**src/rtl/snoop_pkg.sv**
```systemverilog
// Shared definitions for the MSI snooping controller: line states, bus
// messages, receptor FSM encodings and the emitter's local op codes.
package snoop_pkg;

  // MSI line states; encoding 2'b11 is illegal and read as Invalid
  localparam logic [1:0] ST_I = 2'b00;
  localparam logic [1:0] ST_S = 2'b01;
  localparam logic [1:0] ST_M = 2'b10;

  // Bus messages seen on the snoop side
  localparam logic [1:0] BUS_NONE = 2'b00;
  localparam logic [1:0] BUS_RM   = 2'b01;
  localparam logic [1:0] BUS_WM   = 2'b10;
  localparam logic [1:0] BUS_INV  = 2'b11;

  // Receptor FSM
  typedef enum logic [1:0] {
    IDLE      = 2'b00,
    LOOKUP    = 2'b01,
    WRITEBACK = 2'b10,
    UPDATE    = 2'b11
  } fsm_e;

  // Local processor ops, shared with the emitter
  typedef enum logic [1:0] {
    RM = 2'b00,
    RH = 2'b01,
    WM = 2'b10,
    WH = 2'b11
  } local_op_e;

  // Fold the illegal encoding onto Invalid
  function automatic logic [1:0] norm_state(input logic [1:0] s);
    return (s == 2'b11) ? ST_I : s;
  endfunction

endpackage

```
**src/rtl/snoop_next_state.sv**
```systemverilog
// Combinational MSI transition for a snooped line:
// (line state, bus message, hit) -> (next state, abort, write-back).
module snoop_next_state
  import snoop_pkg::*;
(
  input  logic [1:0] i_LineState,
  input  logic [1:0] i_Message,
  input  logic       i_Hit,
  output logic [1:0] o_NextState,
  output logic       o_Abort,
  output logic       o_WriteBack
);

  logic [1:0] w_State;
  assign w_State = norm_state(i_LineState);

  // Misses and Invalid lines keep their state; only hits can move
  always_comb begin
    o_NextState = w_State;
    o_Abort     = 1'b0;
    o_WriteBack = 1'b0;
    if (i_Hit) begin
      if (w_State == ST_M) begin
        // Dirty copy: remote must retry after we flush it
        o_Abort     = 1'b1;
        o_WriteBack = 1'b1;
        o_NextState = (i_Message == BUS_RM) ? ST_S : ST_I;
      end else if (w_State == ST_S) begin
        if (i_Message == BUS_WM || i_Message == BUS_INV)
          o_NextState = ST_I;
      end
    end
  end

endmodule

```
**src/rtl/snoop_receptor.sv**
```systemverilog
// Snoop-side receiver of the MSI controller. Accepts bus messages, looks
// up a direct-mapped line-state table and commits the MSI transition,
// flushing Modified lines through a write-back handshake first.
// Optional: define SNOOP_STATS_EN to add hit / write-back counters.
module snoop_receptor
  import snoop_pkg::*;
#(
  parameter int ADDR_W  = 8,
  parameter int INDEX_W = 2
) (
  input  logic              i_Clock,
  input  logic              i_Reset,
  input  logic              i_BusValid,
  input  logic [1:0]        i_BusMessage,
  input  logic [ADDR_W-1:0] i_BusAddress,
  output logic              o_BusReady,
  output logic              o_Abort,
  output logic              o_WriteBack,
  output logic [ADDR_W-1:0] o_WbAddress,
  input  logic              i_WbDone,
  output logic              o_Done,
`ifdef SNOOP_STATS_EN
  output logic [15:0]       o_SnoopHits,
  output logic [15:0]       o_WriteBacks,
`endif
  input  logic              i_LocalWe,
  input  logic [ADDR_W-1:0] i_LocalAddress,
  input  logic [1:0]        i_LocalState,
  output logic              o_LocalReady
);

  localparam int LINES = 1 << INDEX_W;
  localparam int TAG_W = ADDR_W - INDEX_W;

  fsm_e              r_Fsm;
  logic [1:0]        r_Msg;
  logic [ADDR_W-1:0] r_Addr;
  logic [1:0]        r_NewState;
  logic              r_Hit;
  logic              r_WriteBack;
  logic [ADDR_W-1:0] r_WbAddress;
  logic              r_Done;

  logic [TAG_W-1:0]  r_Tag   [LINES];
  logic [1:0]        r_State [LINES];

  logic [INDEX_W-1:0] w_Idx;
  logic [TAG_W-1:0]   w_Tag;
  logic [1:0]         w_LineState;
  logic               w_Hit;
  logic [1:0]         w_NextState;
  logic               w_NsAbort;
  logic               w_NsWriteBack;
  logic               w_BusAccept;
  logic               w_LocalAccept;
  logic [INDEX_W-1:0] w_LocalIdx;
  logic [TAG_W-1:0]   w_LocalTag;

  assign w_Idx       = r_Addr[INDEX_W-1:0];
  assign w_Tag       = r_Addr[ADDR_W-1:INDEX_W];
  assign w_LineState = norm_state(r_State[w_Idx]);
  assign w_Hit       = (r_Tag[w_Idx] == w_Tag) && (w_LineState != ST_I);

  assign w_LocalIdx  = i_LocalAddress[INDEX_W-1:0];
  assign w_LocalTag  = i_LocalAddress[ADDR_W-1:INDEX_W];

  snoop_next_state u_next (
    .i_LineState (w_LineState),
    .i_Message   (r_Msg),
    .i_Hit       (w_Hit),
    .o_NextState (w_NextState),
    .o_Abort     (w_NsAbort),
    .o_WriteBack (w_NsWriteBack)
  );

  // Message 00 is never handshaken; snoops beat local writes in IDLE
  assign w_BusAccept   = (r_Fsm == IDLE) && i_BusValid && (i_BusMessage != BUS_NONE);
  assign o_BusReady    = (r_Fsm == IDLE);
  assign o_LocalReady  = (r_Fsm == IDLE) && !i_BusValid;
  assign w_LocalAccept = o_LocalReady && i_LocalWe;

  // Abort must land in the lookup cycle itself, so it is decoded from the
  // lookup rather than registered a cycle late.
  assign o_Abort     = (r_Fsm == LOOKUP) && w_NsAbort;
  assign o_WriteBack = r_WriteBack;
  assign o_WbAddress = r_WbAddress;
  assign o_Done      = r_Done;

  // Snoop FSM: latch, look up, optionally flush, commit
  always_ff @(posedge i_Clock) begin
    if (i_Reset) begin
      r_Fsm       <= IDLE;
      r_Msg       <= BUS_NONE;
      r_Addr      <= '0;
      r_NewState  <= ST_I;
      r_Hit       <= 1'b0;
      r_WriteBack <= 1'b0;
      r_WbAddress <= '0;
      r_Done      <= 1'b0;
    end else begin
      r_Done <= 1'b0;
      case (r_Fsm)
        IDLE: begin
          if (w_BusAccept) begin
            r_Msg  <= i_BusMessage;
            r_Addr <= i_BusAddress;
            r_Fsm  <= LOOKUP;
          end
        end
        LOOKUP: begin
          r_NewState <= w_NextState;
          r_Hit      <= w_Hit;
          if (w_NsWriteBack) begin
            r_WriteBack <= 1'b1;
            r_WbAddress <= r_Addr;
            r_Fsm       <= WRITEBACK;
          end else begin
            r_Done <= 1'b1;
            r_Fsm  <= UPDATE;
          end
        end
        WRITEBACK: begin
          if (i_WbDone) begin
            r_WriteBack <= 1'b0;
            r_Done      <= 1'b1;
            r_Fsm       <= UPDATE;
          end
        end
        UPDATE: begin
          r_Fsm <= IDLE;
        end
        default: r_Fsm <= IDLE;
      endcase
    end
  end

  // Line table: snoop commits in UPDATE, local writes only in IDLE,
  // so the two writers never collide.
  always_ff @(posedge i_Clock) begin
    if (i_Reset) begin
      for (int k = 0; k < LINES; k++) begin
        r_Tag[k]   <= '0;
        r_State[k] <= ST_I;
      end
    end else if ((r_Fsm == UPDATE) && r_Hit) begin
      r_State[w_Idx] <= r_NewState;
    end else if (w_LocalAccept) begin
      r_Tag[w_LocalIdx]   <= w_LocalTag;
      r_State[w_LocalIdx] <= i_LocalState;
    end
  end

`ifdef SNOOP_STATS_EN
  logic [15:0] r_SnoopHits;
  logic [15:0] r_WriteBacks;

  // Saturating statistics counters
  always_ff @(posedge i_Clock) begin
    if (i_Reset) begin
      r_SnoopHits  <= '0;
      r_WriteBacks <= '0;
    end else begin
      if ((r_Fsm == UPDATE) && r_Hit && (r_SnoopHits != 16'hFFFF))
        r_SnoopHits <= r_SnoopHits + 16'd1;
      if ((r_Fsm == WRITEBACK) && i_WbDone && (r_WriteBacks != 16'hFFFF))
        r_WriteBacks <= r_WriteBacks + 16'd1;
    end
  end

  assign o_SnoopHits  = r_SnoopHits;
  assign o_WriteBacks = r_WriteBacks;
`endif

endmodule
```
**config.mk**
```make
export PLATFORM = asap7
export DESIGN_NAME = snoop_receptor
export DESIGN_NICKNAME = d
export VERILOG_FILES = /design/src/rtl/snoop_pkg.sv /design/src/rtl/snoop_next_state.sv /design/src/rtl/snoop_receptor.sv
export SDC_FILE = /design/constraint.sdc
export NUM_CORES = 1
export LEC_CHECK = 0
export CORE_MARGIN = 2.5
export CORE_UTILIZATION = 57
export CORNER = TC
export DETAILED_ROUTE_END_ITERATION = 8
export DONT_BUFFER_PORTS = 1
export PLACE_DENSITY_LB_ADDON = 0.12
export SLEW_MARGIN = 20
export SYNTH_ARGS = -nofsm -noshare
export SYNTH_HDL_FRONTEND = slang
export SYNTH_SLANG_ARGS = --single-unit
```
**constraint.sdc**
```tcl
# times in ps, capacitances in fF
create_clock -name i_Clock -period 420 [get_ports i_Clock]
set_clock_uncertainty 5 [all_clocks]
set_input_delay 126 -clock i_Clock [delete_from_list [all_inputs] [get_ports i_Clock]]
set_output_delay 126 -clock i_Clock [all_outputs]
set_load 2 [all_outputs]
```
**asap7_excerpts/config.mk**
```make
# Excerpt of asap7/config.mk
# A value set with ?= is a default, which the design's own settings replace.
export DONT_USE_CELLS          = *x1p*_ASAP7* *xp*_ASAP7*
export DONT_USE_CELLS          += SDF* ICG*
export PLACE_DENSITY ?= 0.60
export MIN_ROUTING_LAYER       ?= M2
export MIN_CLK_ROUTING_LAYER   ?= M4
export MAX_ROUTING_LAYER       ?= M7
```
**asap7_excerpts/tech.lef**
```lef
# Excerpt of asap7/lef/asap7_tech_1x_201209.lef
LAYER M2
  TYPE ROUTING ;
  DIRECTION HORIZONTAL ;
  WIDTH 0.018 ;
  PITCH 0.045 0.036 ;
END M2
LAYER M3
  TYPE ROUTING ;
  DIRECTION VERTICAL ;
  PITCH 0.036 ;
  WIDTH 0.018 ;
END M3
LAYER M4
  TYPE ROUTING ;
  DIRECTION HORIZONTAL ;
  PITCH 0.048 ;
  WIDTH 0.024 ;
END M4
LAYER M5
  TYPE ROUTING ;
  DIRECTION VERTICAL ;
  PITCH 0.048 ;
  WIDTH 0.024 ;
END M5
LAYER M6
  TYPE ROUTING ;
  DIRECTION HORIZONTAL ;
  PITCH 0.064 ;
  WIDTH 0.032 ;
END M6
LAYER M7
  TYPE ROUTING ;
  DIRECTION VERTICAL ;
  PITCH 0.064 ;
  WIDTH 0.032 ;
  TYPE ROUTING ;
  DIRECTION VERTICAL ;
END M7
# Excerpt of asap7/lef/asap7sc7p5t_28_R_1x_220121a.lef
SITE asap7sc7p5t
  CLASS CORE ;
  SIZE 0.054 BY 0.270 ;
END asap7sc7p5t
```
**asap7_excerpts/setRC.tcl**
```tcl
# Excerpt of asap7/setRC.tcl
# kohm/um and fF/um, for estimates until the routed wires are extracted.
set_layer_rc -layer M2 -resistance 4.62311E-02 -capacitance 1.84542E-01
set_layer_rc -layer M3 -resistance 3.63251E-02 -capacitance 1.53955E-01
set_layer_rc -layer M4 -resistance 2.03083E-02 -capacitance 1.89434E-01
set_layer_rc -layer M5 -resistance 1.93005E-02 -capacitance 1.71593E-01
set_layer_rc -layer M6 -resistance 1.18619E-02 -capacitance 1.76146E-01
set_layer_rc -layer M7 -resistance 1.25311E-02 -capacitance 1.47030E-01
set_wire_rc -signal -resistance 3.23151E-02 -capacitance 1.73323E-01
set_wire_rc -clock -resistance 5.13971E-02 -capacitance 1.44549E-01
```
**asap7_excerpts/cells.lib**
```liberty
/* Excerpt of the cell library that the flow read, with its values unchanged. Cells: for some kinds
   of gate, the type with the most instances after synthesis of the first run. It also covers part
   of the worst setup path after synthesis of the first run. Delay tables are given for some arcs of
   that path. All files have the units and conditions of the first. Other cells, attributes and
   tables are omitted. */
/* asap7/lib/NLDM/asap7sc7p5t_AO_RVT_TT_nldm_211120.lib.gz */
library (asap7sc7p5t_AO_RVT_TT_nldm_211120) {
  delay_model : table_lookup;
  capacitive_load_unit (1,ff);
  leakage_power_unit : "1pW";
  time_unit : "1ps";
  voltage_unit : "1V";
  nom_temperature : 25;
  nom_voltage : 0.7;
  operating_conditions (PVT_0P7V_25C) {
    process : 1;
    temperature : 25;
    voltage : 0.7;
  }
  cell (AO21x1_ASAP7_75t_R) {
    area : 0.08748;
    leakage_power () {
      value : 121.333;
    }
    pin (Y) {
      direction : output;
      function : "(A1 * A2) + (B)";
    }
    pin (A1) {
      direction : input;
      capacitance : 0.556025;
    }
    pin (A2) {
      direction : input;
      capacitance : 0.57002;
    }
    pin (B) {
      direction : input;
      capacitance : 0.570737;
    }
  }
}
/* asap7/lib/NLDM/asap7sc7p5t_INVBUF_RVT_TT_nldm_220122.lib.gz */
library (asap7sc7p5t_INVBUF_RVT_TT_nldm_211120) {
  lu_table_template (delay_template_7x7_x1) {
    variable_1 : input_net_transition;
    variable_2 : total_output_net_capacitance;
  }
  cell (BUFx3_ASAP7_75t_R) {
    area : 0.08748;
    pin (Y) {
      direction : output;
      function : "A";
      timing () {
        related_pin : "A";
        timing_sense : positive_unate;
        timing_type : combinational;
        cell_rise (delay_template_7x7_x1) {
          index_1 ("5, 10, 20, 40, 80, 160, 320");
          index_2 ("1.44, 2.88, 5.76, 11.52, 23.04, 46.08, 92.16");
          values ( \
            "15.3359, 17.743, 21.9643, 29.8402, 45.2127, 75.7325, 136.685", \
            "17.108, 19.5031, 23.7218, 31.6066, 46.9681, 77.5072, 138.462", \
            "20.3993, 22.7706, 26.961, 34.7612, 50.1283, 80.6707, 141.619", \
            "25.6271, 28.069, 32.3295, 40.228, 55.5787, 85.9752, 146.954", \
            "32.6833, 35.2581, 39.5581, 47.4627, 62.842, 93.3083, 154.336", \
            "41.9449, 44.8229, 49.3642, 57.2867, 72.6131, 103.187, 164.469", \
            "53.6869, 56.99, 62.0785, 70.2437, 85.4655, 115.86, 176.886" \
          );
        }
      }
    }
    pin (A) {
      direction : input;
      capacitance : 0.62959;
    }
  }
  cell (INVx1_ASAP7_75t_R) {
    area : 0.04374;
    leakage_power () {
      value : 51.1588;
    }
    pin (Y) {
      direction : output;
      function : "!A";
    }
    pin (A) {
      direction : input;
      capacitance : 0.619928;
    }
  }
  cell (INVx2_ASAP7_75t_R) {
    area : 0.05832;
    pin (Y) {
      direction : output;
      function : "!A";
      timing () {
        related_pin : "A";
        timing_sense : negative_unate;
        timing_type : combinational;
        cell_rise (delay_template_7x7_x1) {
          index_1 ("5, 10, 20, 40, 80, 160, 320");
          index_2 ("1.44, 2.88, 5.76, 11.52, 23.04, 46.08, 92.16");
          values ( \
            "6.49347, 9.41474, 15.2047, 26.5584, 49.3146, 94.8683, 185.85", \
            "8.27935, 11.1874, 16.9408, 28.3718, 51.0889, 96.5722, 187.521", \
            "11.0707, 14.8192, 20.7805, 32.1129, 54.7735, 100.292, 191.147", \
            "14.8689, 20.0835, 27.8112, 39.6002, 62.1793, 107.58, 198.812", \
            "20.0249, 27.2426, 38.1003, 53.869, 77.4781, 122.866, 213.88", \
            "27.0267, 36.9854, 52.263, 74.0819, 105.708, 153.744, 243.782", \
            "36.7686, 50.5268, 71.2707, 101.886, 145.512, 209.626, 305.512" \
          );
        }
      }
    }
    pin (A) {
      direction : input;
      capacitance : 1.19281;
    }
  }
}
/* asap7/lib/NLDM/asap7sc7p5t_OA_RVT_TT_nldm_211120.lib.gz */
library (asap7sc7p5t_OA_RVT_TT_nldm_211120) {
  cell (OA211x2_ASAP7_75t_R) {
    area : 0.11664;
    leakage_power () {
      value : 158.446;
    }
    pin (Y) {
      direction : output;
      function : "(A1 * B * C) + (A2 * B * C)";
    }
    pin (A1) {
      direction : input;
      capacitance : 0.488092;
    }
    pin (A2) {
      direction : input;
      capacitance : 0.516908;
    }
    pin (B) {
      direction : input;
      capacitance : 0.393812;
    }
    pin (C) {
      direction : input;
      capacitance : 0.404454;
    }
  }
}
/* asap7/lib/NLDM/asap7sc7p5t_SEQ_RVT_TT_nldm_220123.lib */
library (asap7sc7p5t_SEQ_RVT_TT_nldm_220123) {
  cell (DFFHQNx1_ASAP7_75t_R) {
    area : 0.2916;
    leakage_power () {
      value : 229.737;
    }
    pin (QN) {
      direction : output;
      function : "IQN";
    }
    pin (CLK) {
      direction : input;
      capacitance : 0.474736;
    }
    pin (D) {
      direction : input;
      capacitance : 0.558822;
    }
    ff (IQN,IQNN) {
      clocked_on : "CLK";
      next_state : "!D";
    }
  }
}
/* asap7/lib/NLDM/asap7sc7p5t_SIMPLE_RVT_TT_nldm_211120.lib.gz */
library (asap7sc7p5t_SIMPLE_RVT_TT_nldm_211120) {
  lu_table_template (delay_template_7x7_x1) {
    variable_1 : input_net_transition;
    variable_2 : total_output_net_capacitance;
  }
  cell (NAND2x1_ASAP7_75t_R) {
    area : 0.08748;
    pin (Y) {
      direction : output;
      function : "(!A) + (!B)";
      timing () {
        related_pin : "B";
        timing_sense : negative_unate;
        timing_type : combinational;
        cell_fall (delay_template_7x7_x1) {
          index_1 ("5, 10, 20, 40, 80, 160, 320");
          index_2 ("0.72, 1.44, 2.88, 5.76, 11.52, 23.04, 46.08");
          values ( \
            "6.5223, 8.65977, 12.8212, 21.0656, 37.5115, 70.413, 136.198", \
            "8.14373, 10.2745, 14.4145, 22.6994, 39.1016, 72.107, 137.834", \
            "10.2158, 13.1088, 17.7457, 25.9856, 42.3784, 75.3163, 141.036", \
            "12.9037, 16.8992, 23.1671, 32.7547, 49.335, 82.1571, 147.899", \
            "15.9811, 21.3879, 30.0204, 43.0511, 62.8081, 95.4389, 161.352", \
            "19.2702, 26.6206, 38.4652, 56.308, 82.4591, 122.475, 188.335", \
            "21.6028, 31.7518, 47.6553, 72.2157, 108.6, 161.703, 241.635" \
          );
        }
      }
    }
    pin (A) {
      direction : input;
      capacitance : 0.990183;
    }
    pin (B) {
      direction : input;
      capacitance : 0.990331;
    }
  }
}
```
# Cells and area after synthesis of the first run, for the excerpt's cell types
synth_cell_usage:
  columns: ["cell", "count", "area_um2"]
  rows:
  - ["DFFHQNx1", 59, 17.204]
  - ["INVx1", 43, 1.881]
  - ["OA211x2", 34, 3.966]
  - ["AO21x1", 26, 2.274]
  - ["NAND2x1", 25, 2.187]
  - ["INVx2", 3, 0.175]
  - ["BUFx3", 1, 0.087]
  - ["other types (21)", 148, 15.790]
  - ["total", 339, 43.565]

# Slew, load and delay along the worst setup path after synthesis of the first run
# No wires, ideal clock.
synth_path_start:
  path_kind: "register -> output"
  launch_clk_at_ps: 0.0
synth_arcs:
  columns: ["cell", "pins", "edges", "input_slew_ps", "fanout", "load_cap_fF", "cell_delay_ps"]
  rows:
  - ["DFFHQNx1", "CLK->QN", "rise->rise", 0.0, 2, 2.97, 58.4]
  - ["BUFx3", "A->Y", "rise->rise", 37.9, 10, 7.55, 34.2]
  - ["NAND2x1", "B->Y", "rise->fall", 26.6, 1, 0.39, 9.6]
  - ["OA211x2", "B->Y", "fall->fall", 10.7, 1, 0.57, 34.6]
  - ["AO21x1", "B->Y", "fall->fall", 12.6, 1, 0.96, 23.8]
  - ["XOR2x2", "B->Y", "fall->rise", 11.5, 1, 0.95, 33.5]
  - ["AND5x2", "D->Y", "rise->rise", 10.8, 5, 2.96, 44.4]
  - ["BUFx6f", "A->Y", "rise->rise", 23.2, 10, 7.28, 24.1]
  - ["NAND2x2", "B->Y", "rise->fall", 15.2, 10, 11.20, 24.1]
  - ["INVx2", "A->Y", "fall->rise", 39.6, 1, 2.00, 16.8]
synth_path_end:
  t_arrival_ps: 303.5
  required_ps: 289.0
  slack_ps: -14.5

==> out/metrics.cfg, run 1 <==
[placement]
place_inst = 390
gp_congestion = 0.5269
io_buffers = 0
dp_hpwl_um = 625.6
placed_cell_area_um2 = 44.18
pre_cts_slack_ps = 25.44

[final_layout]
multiInputGateArea_um2 = 22.58
design_area_um2 = 45.85
num-nets-final = 365
final_cells = 407
fin_util = 0.6301
syn_to_final_growth_pct = 5.254
n_fill_cell = 398
antenna_cells = 0
regArea_um2 = 17.20
layout-drive-gt1-share = 0.3304

[global_routing]
grt_max_degree = 49
grt_util_all_layers = 0.05366
grt_pass1_vias = 2770
grt.overflow.total = 0
grt_pass1_wl_mm = 1.312

[setup_path]
timing.critical_path.arrival_ps = 332
critPathBufInv = 2
r2r_cells = 7
slowest_delay_ps = 58
reg2reg_from = r_Fsm[1]$_SDFFE_PP0P_
slowest_stage = DFFHQNx1
crit_end = o_Abort
critPathKind = reg2out
reg2reg_setup_slack_ps = 66
cp_cell_sequence = BUFx10, NAND2x2, OA211x2, AO21x1, XOR2x2, AND5x2, NAND2x2, INVx2
crit_path_frequent_cell = NAND2x2
critPathRequiredTime_ps = 289
start_kind = flip-flop
r2r-end = r_Tag[2][2]$_SDFFCE_PN0P_
endpoint_kind = output port
critical_path_depth = 8
crit_family = simple AND/OR/NAND/NOR gates
path_max_fanout = 29

[drt]
viasPerCell = 7.143
drt_iter0_markers = 73
via_count = 2907
drc = 0
dr.pass1.iters = 4
wl_um = 831
drtAntennaViolNets = 0
routedWlPerCell_um = 2.042

[sta]
rsz0062_at_grt = true
setup_viol = 1
max_freq_ghz = 2.162
drv_slew = 0
min_period_over_period = 1.101
tightest_slew_ps = 130.3
slew_headroom = 0.5929
setup_slack_ps = -42.53
finalHoldViolCount = 0
fin_crit_ps = 462.5

[floorplanning]
num_io_pins = 38
die_area_um2 = 188.8
die_y_um = 13.74
core_um2 = 72.77
start_util = 0.5987
die_w_um = 13.74
rows = 31

[yosys]
yosysMostFrequentCell = DFFHQNx1
synth_compound_area_frac = 0.3193
ys_seq_area_frac = 0.3949
synth_warnings = 1
synth_flop_cell = DFFHQNx1
synthArstFlopShare = 0
synthSimpleGateAreaFrac = 0.1941
synth_seq_cells = 59
yosys.area.top_type = DFFHQNx1
synth_top_area_share = 0.3949
ys_top_cells_by_area = DFFHQNx1 (39%), OA211x2 (9.1%), OAI21x1 (5.6%)
synth_comb_area_leader = compound AO/OA/AOI/OAI gates
syn_area_um2 = 43.57
syn_nets = 364
yosys-top-cells-count = DFFHQNx1 (59), INVx1 (43), OA211x2 (34), AO21x1 (26), NAND2x1 (25)
synth_xor_area_frac = 0.003681
ys_types = 28
netlist_instances = 339
synth_adder_area_share = 0
syn_area_per_cell_um2 = 0.1285

[run_status]
status = finished, violations left
violations = setup timing

[cts]
htreeDepth = 3
cts_made_buffers = 9
cts_sinks = 59
post-cts-setup-buffers = 0
clk_pin_slew_ps = 29
clock_latency_ps = 63
cts_buffer_depth = 2
cts_tree = done
root_buffer = BUFx2

[flow_run]
drv_cap = 0

[pwr]
p_leak_nw = 43.07
power_density_nw_per_um2 = 8598
fin_total_pwr_mw = 0.3943
ir_drop_v = 0.002240

[min_path]
hold_start = i_Reset
hold_path.class = in2reg

[placed cells by master, fill, tap and decap left out]
cell,Yosys,layout
BUFx3,1,5
AOI211x1,2,2
NOR2x1,5,5
OA21x2,22,22
AND3x1,11,11
OR4x1,1,1
XOR2x2,1,1
AND5x2,1,1
AND2x2,14,14
OA211x2,34,34
OR3x1,17,17
BUFx2,12,12
AOI21x1,13,13
OR2x2,13,13
AO211x2,2,2
NOR3x1,3,3
NAND2x1,25,24
BUFx4f,0,2
DFFHQNx1,59,59
OAI22x1,1,1
AO21x1,26,26
OAI21x1,21,21
INVx1,43,44
AO32x1,3,3
NAND2x2,1,2
BUFx10,0,3
INVx2,3,3
AOI22x1,1,1
[stage by stage]
| stage | TNS, ps | hold slack (ps) |
|---|---|---|
| after global placement | 0 | 60.11 |
| final | -42.53 | 53.50 |
| after floorplan | -14.53 | 55.58 |
| after global routing | -56.07 | 47.80 |
| after detailed placement | 0 | 60.23 |
| after CTS | -42.09 | 54.36 |
[kinds of logic (layout without fill, tap and decap cells)]
logic type	after synthesis	count (layout)
flip-flops	59	59
AO/OA/AOI/OAI	125	125
AND/OR/NAND/NOR	91	91
buffers and inverters	63	69
XOR/XNOR	1	1
[worst min path at each step]
stage / cells after the start / slack, ps / end
finish: 1 / 54 / o_WriteBack$_SDFFE_PP0P_
global route: 1 / 48 / o_WriteBack$_SDFFE_PP0P_
CTS: 1 / 54 / o_WriteBack$_SDFFE_PP0P_
detailed placement: 2 / 60 / r_State[2][0]$_SDFFCE_PN0P_
global placement: 2 / 60 / r_State[1][1]$_SDFFCE_PN0P_
floorplan: 2 / 56 / r_State[1][1]$_SDFFCE_PN0P_
[power breakdown]
group,switching [mW],leakage [nW],internal (mW)
clock network,0.0581,1.71,0.0566
logic,0.0419,28.3,0.0426
registers,0.0113,13.1,0.184
[timing repair]
action | in CTS | in global routing
endpoints found under the setup margin | 1 | 1
hold buffers | 0 | 0
pin swaps | 2 | 0
resized for setup | 2 | 0
gates cloned | 1 | 0
[flip-flops by register name, indices dropped and copies added, names as in the netlist, named ones only]
register and cells:
r_Addr 8, r_Fsm 2, r_Hit 1, o_WbAddress 8, o_Done 1, r_State 8
r_NewState 2, o_WriteBack 1, r_Tag 24, r_Msg 2
[cell type report]
type,instances,area share
sequential,59,0.3752
multi-input combinational,217,0.4925
clock buffer,16,0.03307
tap,62,0.03943
timing repair inverter,1,0.0009539
inverter,46,0.04483
timing repair buffer,6,0.01399
[metal layers]
metal,wire [um],vias to the layer above,share of wire,GRT usage
M1,-,1166,-,-
M2,297,1541,0.36,0.1053
M3,399,157,0.48,0.1032
M4,79,43,0.095,0.02578
M5,54,0,0.065,0.02856
M6,0,0,0,0
M7,0,-,0,0
[worst register-to-register path: stages, from the launching register on]
cell      delay (ps)
DFFHQNx1          77
AND2x2            45
AND3x1            45
AND2x2            51
AND3x1            64
OR3x1             33
INVx1              8
AO21x1            22
No activity file was read; power rests on OpenSTA's default activity.
==> run 2: changes to the inputs <==
- SKIP_CTS_REPAIR_TIMING: unset -> 1
- clock period: 420 -> 385 ps (I/O delays scaled with it)
==> run 2 against run 1 <==
Die area unchanged; largest power group unchanged; final cell count grew 0.74%; critical endpoint unchanged; sequential share of layout area shrank 0.28 points; combinational power grew 12%; the flow still finishes with violations (setup timing); largest cell class unchanged.
==> out/metrics.cfg, run 2 (synthesis gave the netlist of run 1 again) <==
[sta]
fin_setup_tns_ps = -66.14
fin_hold_ws_ps = 46.46
finalHoldViolCount = 0
fin_crit_ps = 451.1
setup_viol = 1
rsz0062_at_grt = true
min_period_over_period = 1.172
tightest_slew_ps = 132.9
drv_slew = 0
setup_slack_ps = -66.14
max_freq_ghz = 2.217
slew_headroom = 0.5847

[placement]
dp_hpwl_um = 634.8
place_inst = 394
gp_congestion = 0.5593
placed_cell_area_um2 = 44.53
io_buffers = 0

[setup_path]
start_kind = flip-flop
critPathKind = reg2out
timing.critical_path.arrival_ps = 331
endpoint_kind = output port
slowest_stage = DFFHQNx1
slowest_delay_ps = 58
reg2reg_setup_slack_ps = 34
critPathRequiredTime_ps = 265
cp_cell_sequence = BUFx10, NAND2x2, OA211x2, AO21x1, XOR2x2, AND5x2, NAND2x2, INVx2
r2r_cells = 9
crit_path_frequent_cell = NAND2x2
path_max_fanout = 29
r2r-end = o_WbAddress[1]$_SDFFE_PP0P_
crit_family = simple AND/OR/NAND/NOR gates
critPathBufInv = 2

[drt]
drt_iter0_markers = 95
routedWlPerCell_um = 2.034
dr.pass1.iters = 3
via_count = 2875
drc = 0
drtAntennaViolNets = 0
viasPerCell = 7.012
wl_um = 834

[final_layout]
regArea_um2 = 17.20
largest_reg_flops = 24
num-nets-final = 368
n_fill_cell = 424
design_area_um2 = 46.20
final_cells = 410
regMostFlops = r_Tag
multiInputGateArea_um2 = 22.58
syn_to_final_growth_pct = 6.058
layout-drive-gt1-share = 0.3391
mostFrequentLayoutCells = DFFHQNx1 (59), INVx1 (43), OA211x2 (34), AO21x1 (26), NAND2x1 (24)
final_common_cell = DFFHQNx1
antenna_cells = 0

[cts]
htreeDepth = 3
cts_buffer_depth = 2
clk_pin_slew_ps = 30
root_buffer = BUFx2
clock_latency_ps = 62
cts_made_buffers = 9
cts_tree = done
cts_sinks = 59

[flow_run]
drv_cap = 0

[pwr]
fin_total_pwr_mw = 0.4358
power_density_nw_per_um2 = 9432
ir_drop_v = 0.002051
p_leak_nw = 43.78

[min_path]
hold_path.class = in2reg
min_delay_path_depth = 1
hold_start = i_Reset
min_to = o_WriteBack$_SDFFE_PP0P_

[floorplanning]
die_w_um = 13.74
num_io_pins = 38
die_area_um2 = 188.8
die_y_um = 13.74
start_util = 0.5987
rows = 31
core_um2 = 72.77

[run_status]
status = finished, violations left
violations = setup timing

[global_routing]
grt.overflow.total = 0
grt_pass1_wl_mm = 1.356
grt_pass1_vias = 2743
grt_max_degree = 49
grt_util_all_layers = 0.05492

-- run 2: how the worst max path moves through the flow --
stage	start	slack [ps]	endpoint	depth (start not counted)
finish	flip-flop	-66	o_Abort	8
global route	flip-flop	-81	o_Abort	8
CTS	flip-flop	-67	o_Abort	8
detailed placement	flip-flop	3	o_Abort	8
global placement	flip-flop	5	o_Abort	8
floorplan	flip-flop	-39	o_Abort	9
-- run 2: per-stage QoR --
stage               setup WS [ps]    util
floorplan                  -39.03       -
global placement            5.402  0.6119
detailed placement          2.951  0.6119
CTS                        -67.09  0.6333
global route               -80.97  0.6349
finish                     -66.14  0.6349
-- run 2: power breakdown --
| part | internal (mW) | switching, mW | leakage (nW) | total [mW] |
|---|---|---|---|---|
| registers | 0.200 | 0.0119 | 13.1 | 0.212 |
| logic | 0.0480 | 0.0468 | 28.9 | 0.0949 |
| clock network | 0.0657 | 0.0630 | 1.81 | 0.129 |
-- run 2: routing by layer --
metal,vias up,share of wire,wire (um),global-route usage
M3,132,0.47,390,0.09989
M4,40,0.084,70,0.02681
M7,-,0,0,0
M6,0,0,0,0
M5,0,0.066,55,0.02541
M2,1531,0.38,319,0.1174
M1,1172,-,-,-
-- run 2: area by class of cell --
class,instances,share of cell area
inverter,46,0.04449
tap,62,0.03913
sequential,59,0.3724
timing repair buffer,10,0.02146
multi-input combinational,217,0.4888
clock buffer,16,0.03376
==> run 3: changes to the inputs <==
- CORE_UTILIZATION: 57 -> 60
- CTS_BUF_LIST: unset -> BUFx16f_ASAP7_75t_R
- CTS_CLUSTER_DIAMETER: unset -> 10
- clock period: 385 -> 420 ps (I/O delays scaled with it)
==> run 3 against run 2 <==
The run still ends with setup timing unresolved; total power up 17%; routed wire length decreased by 5.5%; cell area grew 3.1%; die area is 3.2% lower; utilization is 5.9 points higher; first-iteration DRC count is 11% lower; critical path type unchanged; critical endpoint unchanged; largest cell class unchanged; largest power group is now the clock network; highest routed layer unchanged.
==> out/metrics.cfg, run 3 (synthesis gave the netlist of run 1 again) <==
[setup_path]
critPathBufInv = 2
reg2reg_setup_slack_ps = 69
endpoint_kind = output port
critical_path_depth = 8
critPathRequiredTime_ps = 289
critPathKind = reg2out
slowest_stage = DFFHQNx1
reg2reg_from = r_Fsm[1]$_SDFFE_PP0P_
slowest_delay_ps = 53
cp_cell_sequence = BUFx10, NAND2x2, OA211x2, AO21x1, XOR2x2, AND5x2, NAND2x2, INVx2
r2r-end = r_Tag[2][5]$_SDFFCE_PN0P_
crit_path_frequent_cell = NAND2x2
r2r_cells = 7
crit_family = simple AND/OR/NAND/NOR gates
path_max_fanout = 29
start_kind = flip-flop
timing.critical_path.arrival_ps = 313

[drt]
dr.pass1.iters = 4
wl_um = 788
drtAntennaViolNets = 0
via_count = 2870
drc = 0
viasPerCell = 7.086
drt_iter0_markers = 85
routedWlPerCell_um = 1.946

[pwr]
pwr-share-clk = 0.441
p_leak_nw = 46.43
power_density_nw_per_um2 = 10680
p_comb_frac = 0.170
ir_drop_v = 0.003601
swShare = 0.2517
power.switching_mw = 0.1281
p_int_mw = 0.3807
seq_power_share = 0.389

[floorplanning]
start_util = 0.6344
core_um2 = 68.67
die_w_um = 13.52
num_io_pins = 38
rows = 30
die_area_um2 = 182.8
die_y_um = 13.52

[final_layout]
design_area_um2 = 47.65
num-nets-final = 365
regMostFlops = r_Tag
mostFrequentLayoutCells = DFFHQNx1 (59), INVx1 (46), OA211x2 (34), AO21x1 (26), NAND2x1 (23)
fin_util = 0.6938
layout-drive-gt1-share = 0.3275
antenna_cells = 0
syn_to_final_growth_pct = 9.371
largest_reg_flops = 24
final_common_cell = DFFHQNx1
final_cells = 405
n_fill_cell = 329

[global_routing]
grt_pass1_wl_mm = 1.253
grt_pass1_vias = 2513
grt_util_all_layers = 0.05341
grt.overflow.total = 0
grt_max_degree = 49

[run_status]
violations = setup timing
status = finished, violations left

[sta]
max_freq_ghz = 2.251
fin_hold_ws_ps = 58.80
rsz0062_at_grt = true
fin_setup_tns_ps = -24.21
fin_crit_ps = 444.2
min_period_over_period = 1.058
setup_viol = 1
drv_slew = 0
setup_slack_ps = -24.21
finalHoldViolCount = 0
slew_headroom = 0.6044
tightest_slew_ps = 126.6

[placement]
placed_cell_area_um2 = 44.12
gp_congestion = 0.5475
dp_hpwl_um = 610.4
place_inst = 388
io_buffers = 0

[min_path]
min_to = r_State[1][1]$_SDFFCE_PN0P_
hold_path.class = reg2reg
min_delay_path_depth = 2
hold_start = r_State[1][1]$_SDFFCE_PN0P_

[cts]
cts_sinks = 59
htreeDepth = 3
clock_latency_ps = 47
cts_tree = done
clk_pin_slew_ps = 10
cts_buffer_depth = 2
cts_made_buffers = 9
root_buffer = BUFx16f

[flow_run]
drv_cap = 0

run 3: cell types whose count changed in the layout (fill, tap and decap cells not counted), moves of 3 or more:
cell	before	now
INVx2	3	6
BUFx3	9	6
BUFx10	4	1
BUFx16f	0	9
INVx1	43	46
BUFx2	13	0
run 3: worst max-delay path by stage:
stage	startpoint	endpoint	slack [ps]
after floorplan	flip-flop	o_Abort	-15
after global placement	flip-flop	o_Abort	25
after detailed placement	flip-flop	o_Abort	22
after CTS	flip-flop	o_Abort	-30
after global routing	flip-flop	o_Abort	-33
final	flip-flop	o_Abort	-24
run 3: power by group through the flow:
stage	sequential (mW)	combinational [mW]	clock [mW]
5_1_grt	0.198	0.0905	0.232
3_5_place_dp	0.201	0.0845	0
4_1_cts	0.198	0.0848	0.226
2_1_floorplan	0.199	0.0849	0
6_report	0.198	0.0865	0.225
3_3_place_gp	0.201	0.0837	0
run 3: area by class of cell:
class / count / area (um2) / share of cell area
Multi-Input combinational cell: 217 / 22.64 / 0.4752
Sequential cell: 59 / 17.20 / 0.3611
Clock buffer: 9 / 2.887 / 0.06059
Timing Repair Buffer: 7 / 0.7290 / 0.01530
Clock inverter: 7 / 0.3791 / 0.007956
Tap cell: 60 / 1.750 / 0.03672
Inverter: 46 / 2.056 / 0.04315
run 3: layer usage:
metal	wire [um]	track usage	part of all wire
M3	331	0.08661	0.42
M5	57	0.03253	0.072
M6	0	0	0
M7	0	0	0
M4	77	0.02187	0.098
M2	322	0.1233	0.41
run 3: through the flow:
step / setup WS [ps] / total power, mW
after floorplan: -14.53 / 0.2843
after global placement: 25.04 / 0.2851
after detailed placement: 21.56 / 0.2858
after CTS: -29.59 / 0.5085
after global routing: -32.92 / 0.5207
final: -24.21 / 0.5089
run 3: worst reg2reg max path: cells and delay by family (launching register included):
| kind | cells | stage delay [ps] |
|---|---|---|
| DFF | 1 | 72 |
| AOI/OAI and AO/OA | 1 | 21 |
| and+or+nand+nor | 5 | 238 |
| buffers and inverters | 1 | 8 |
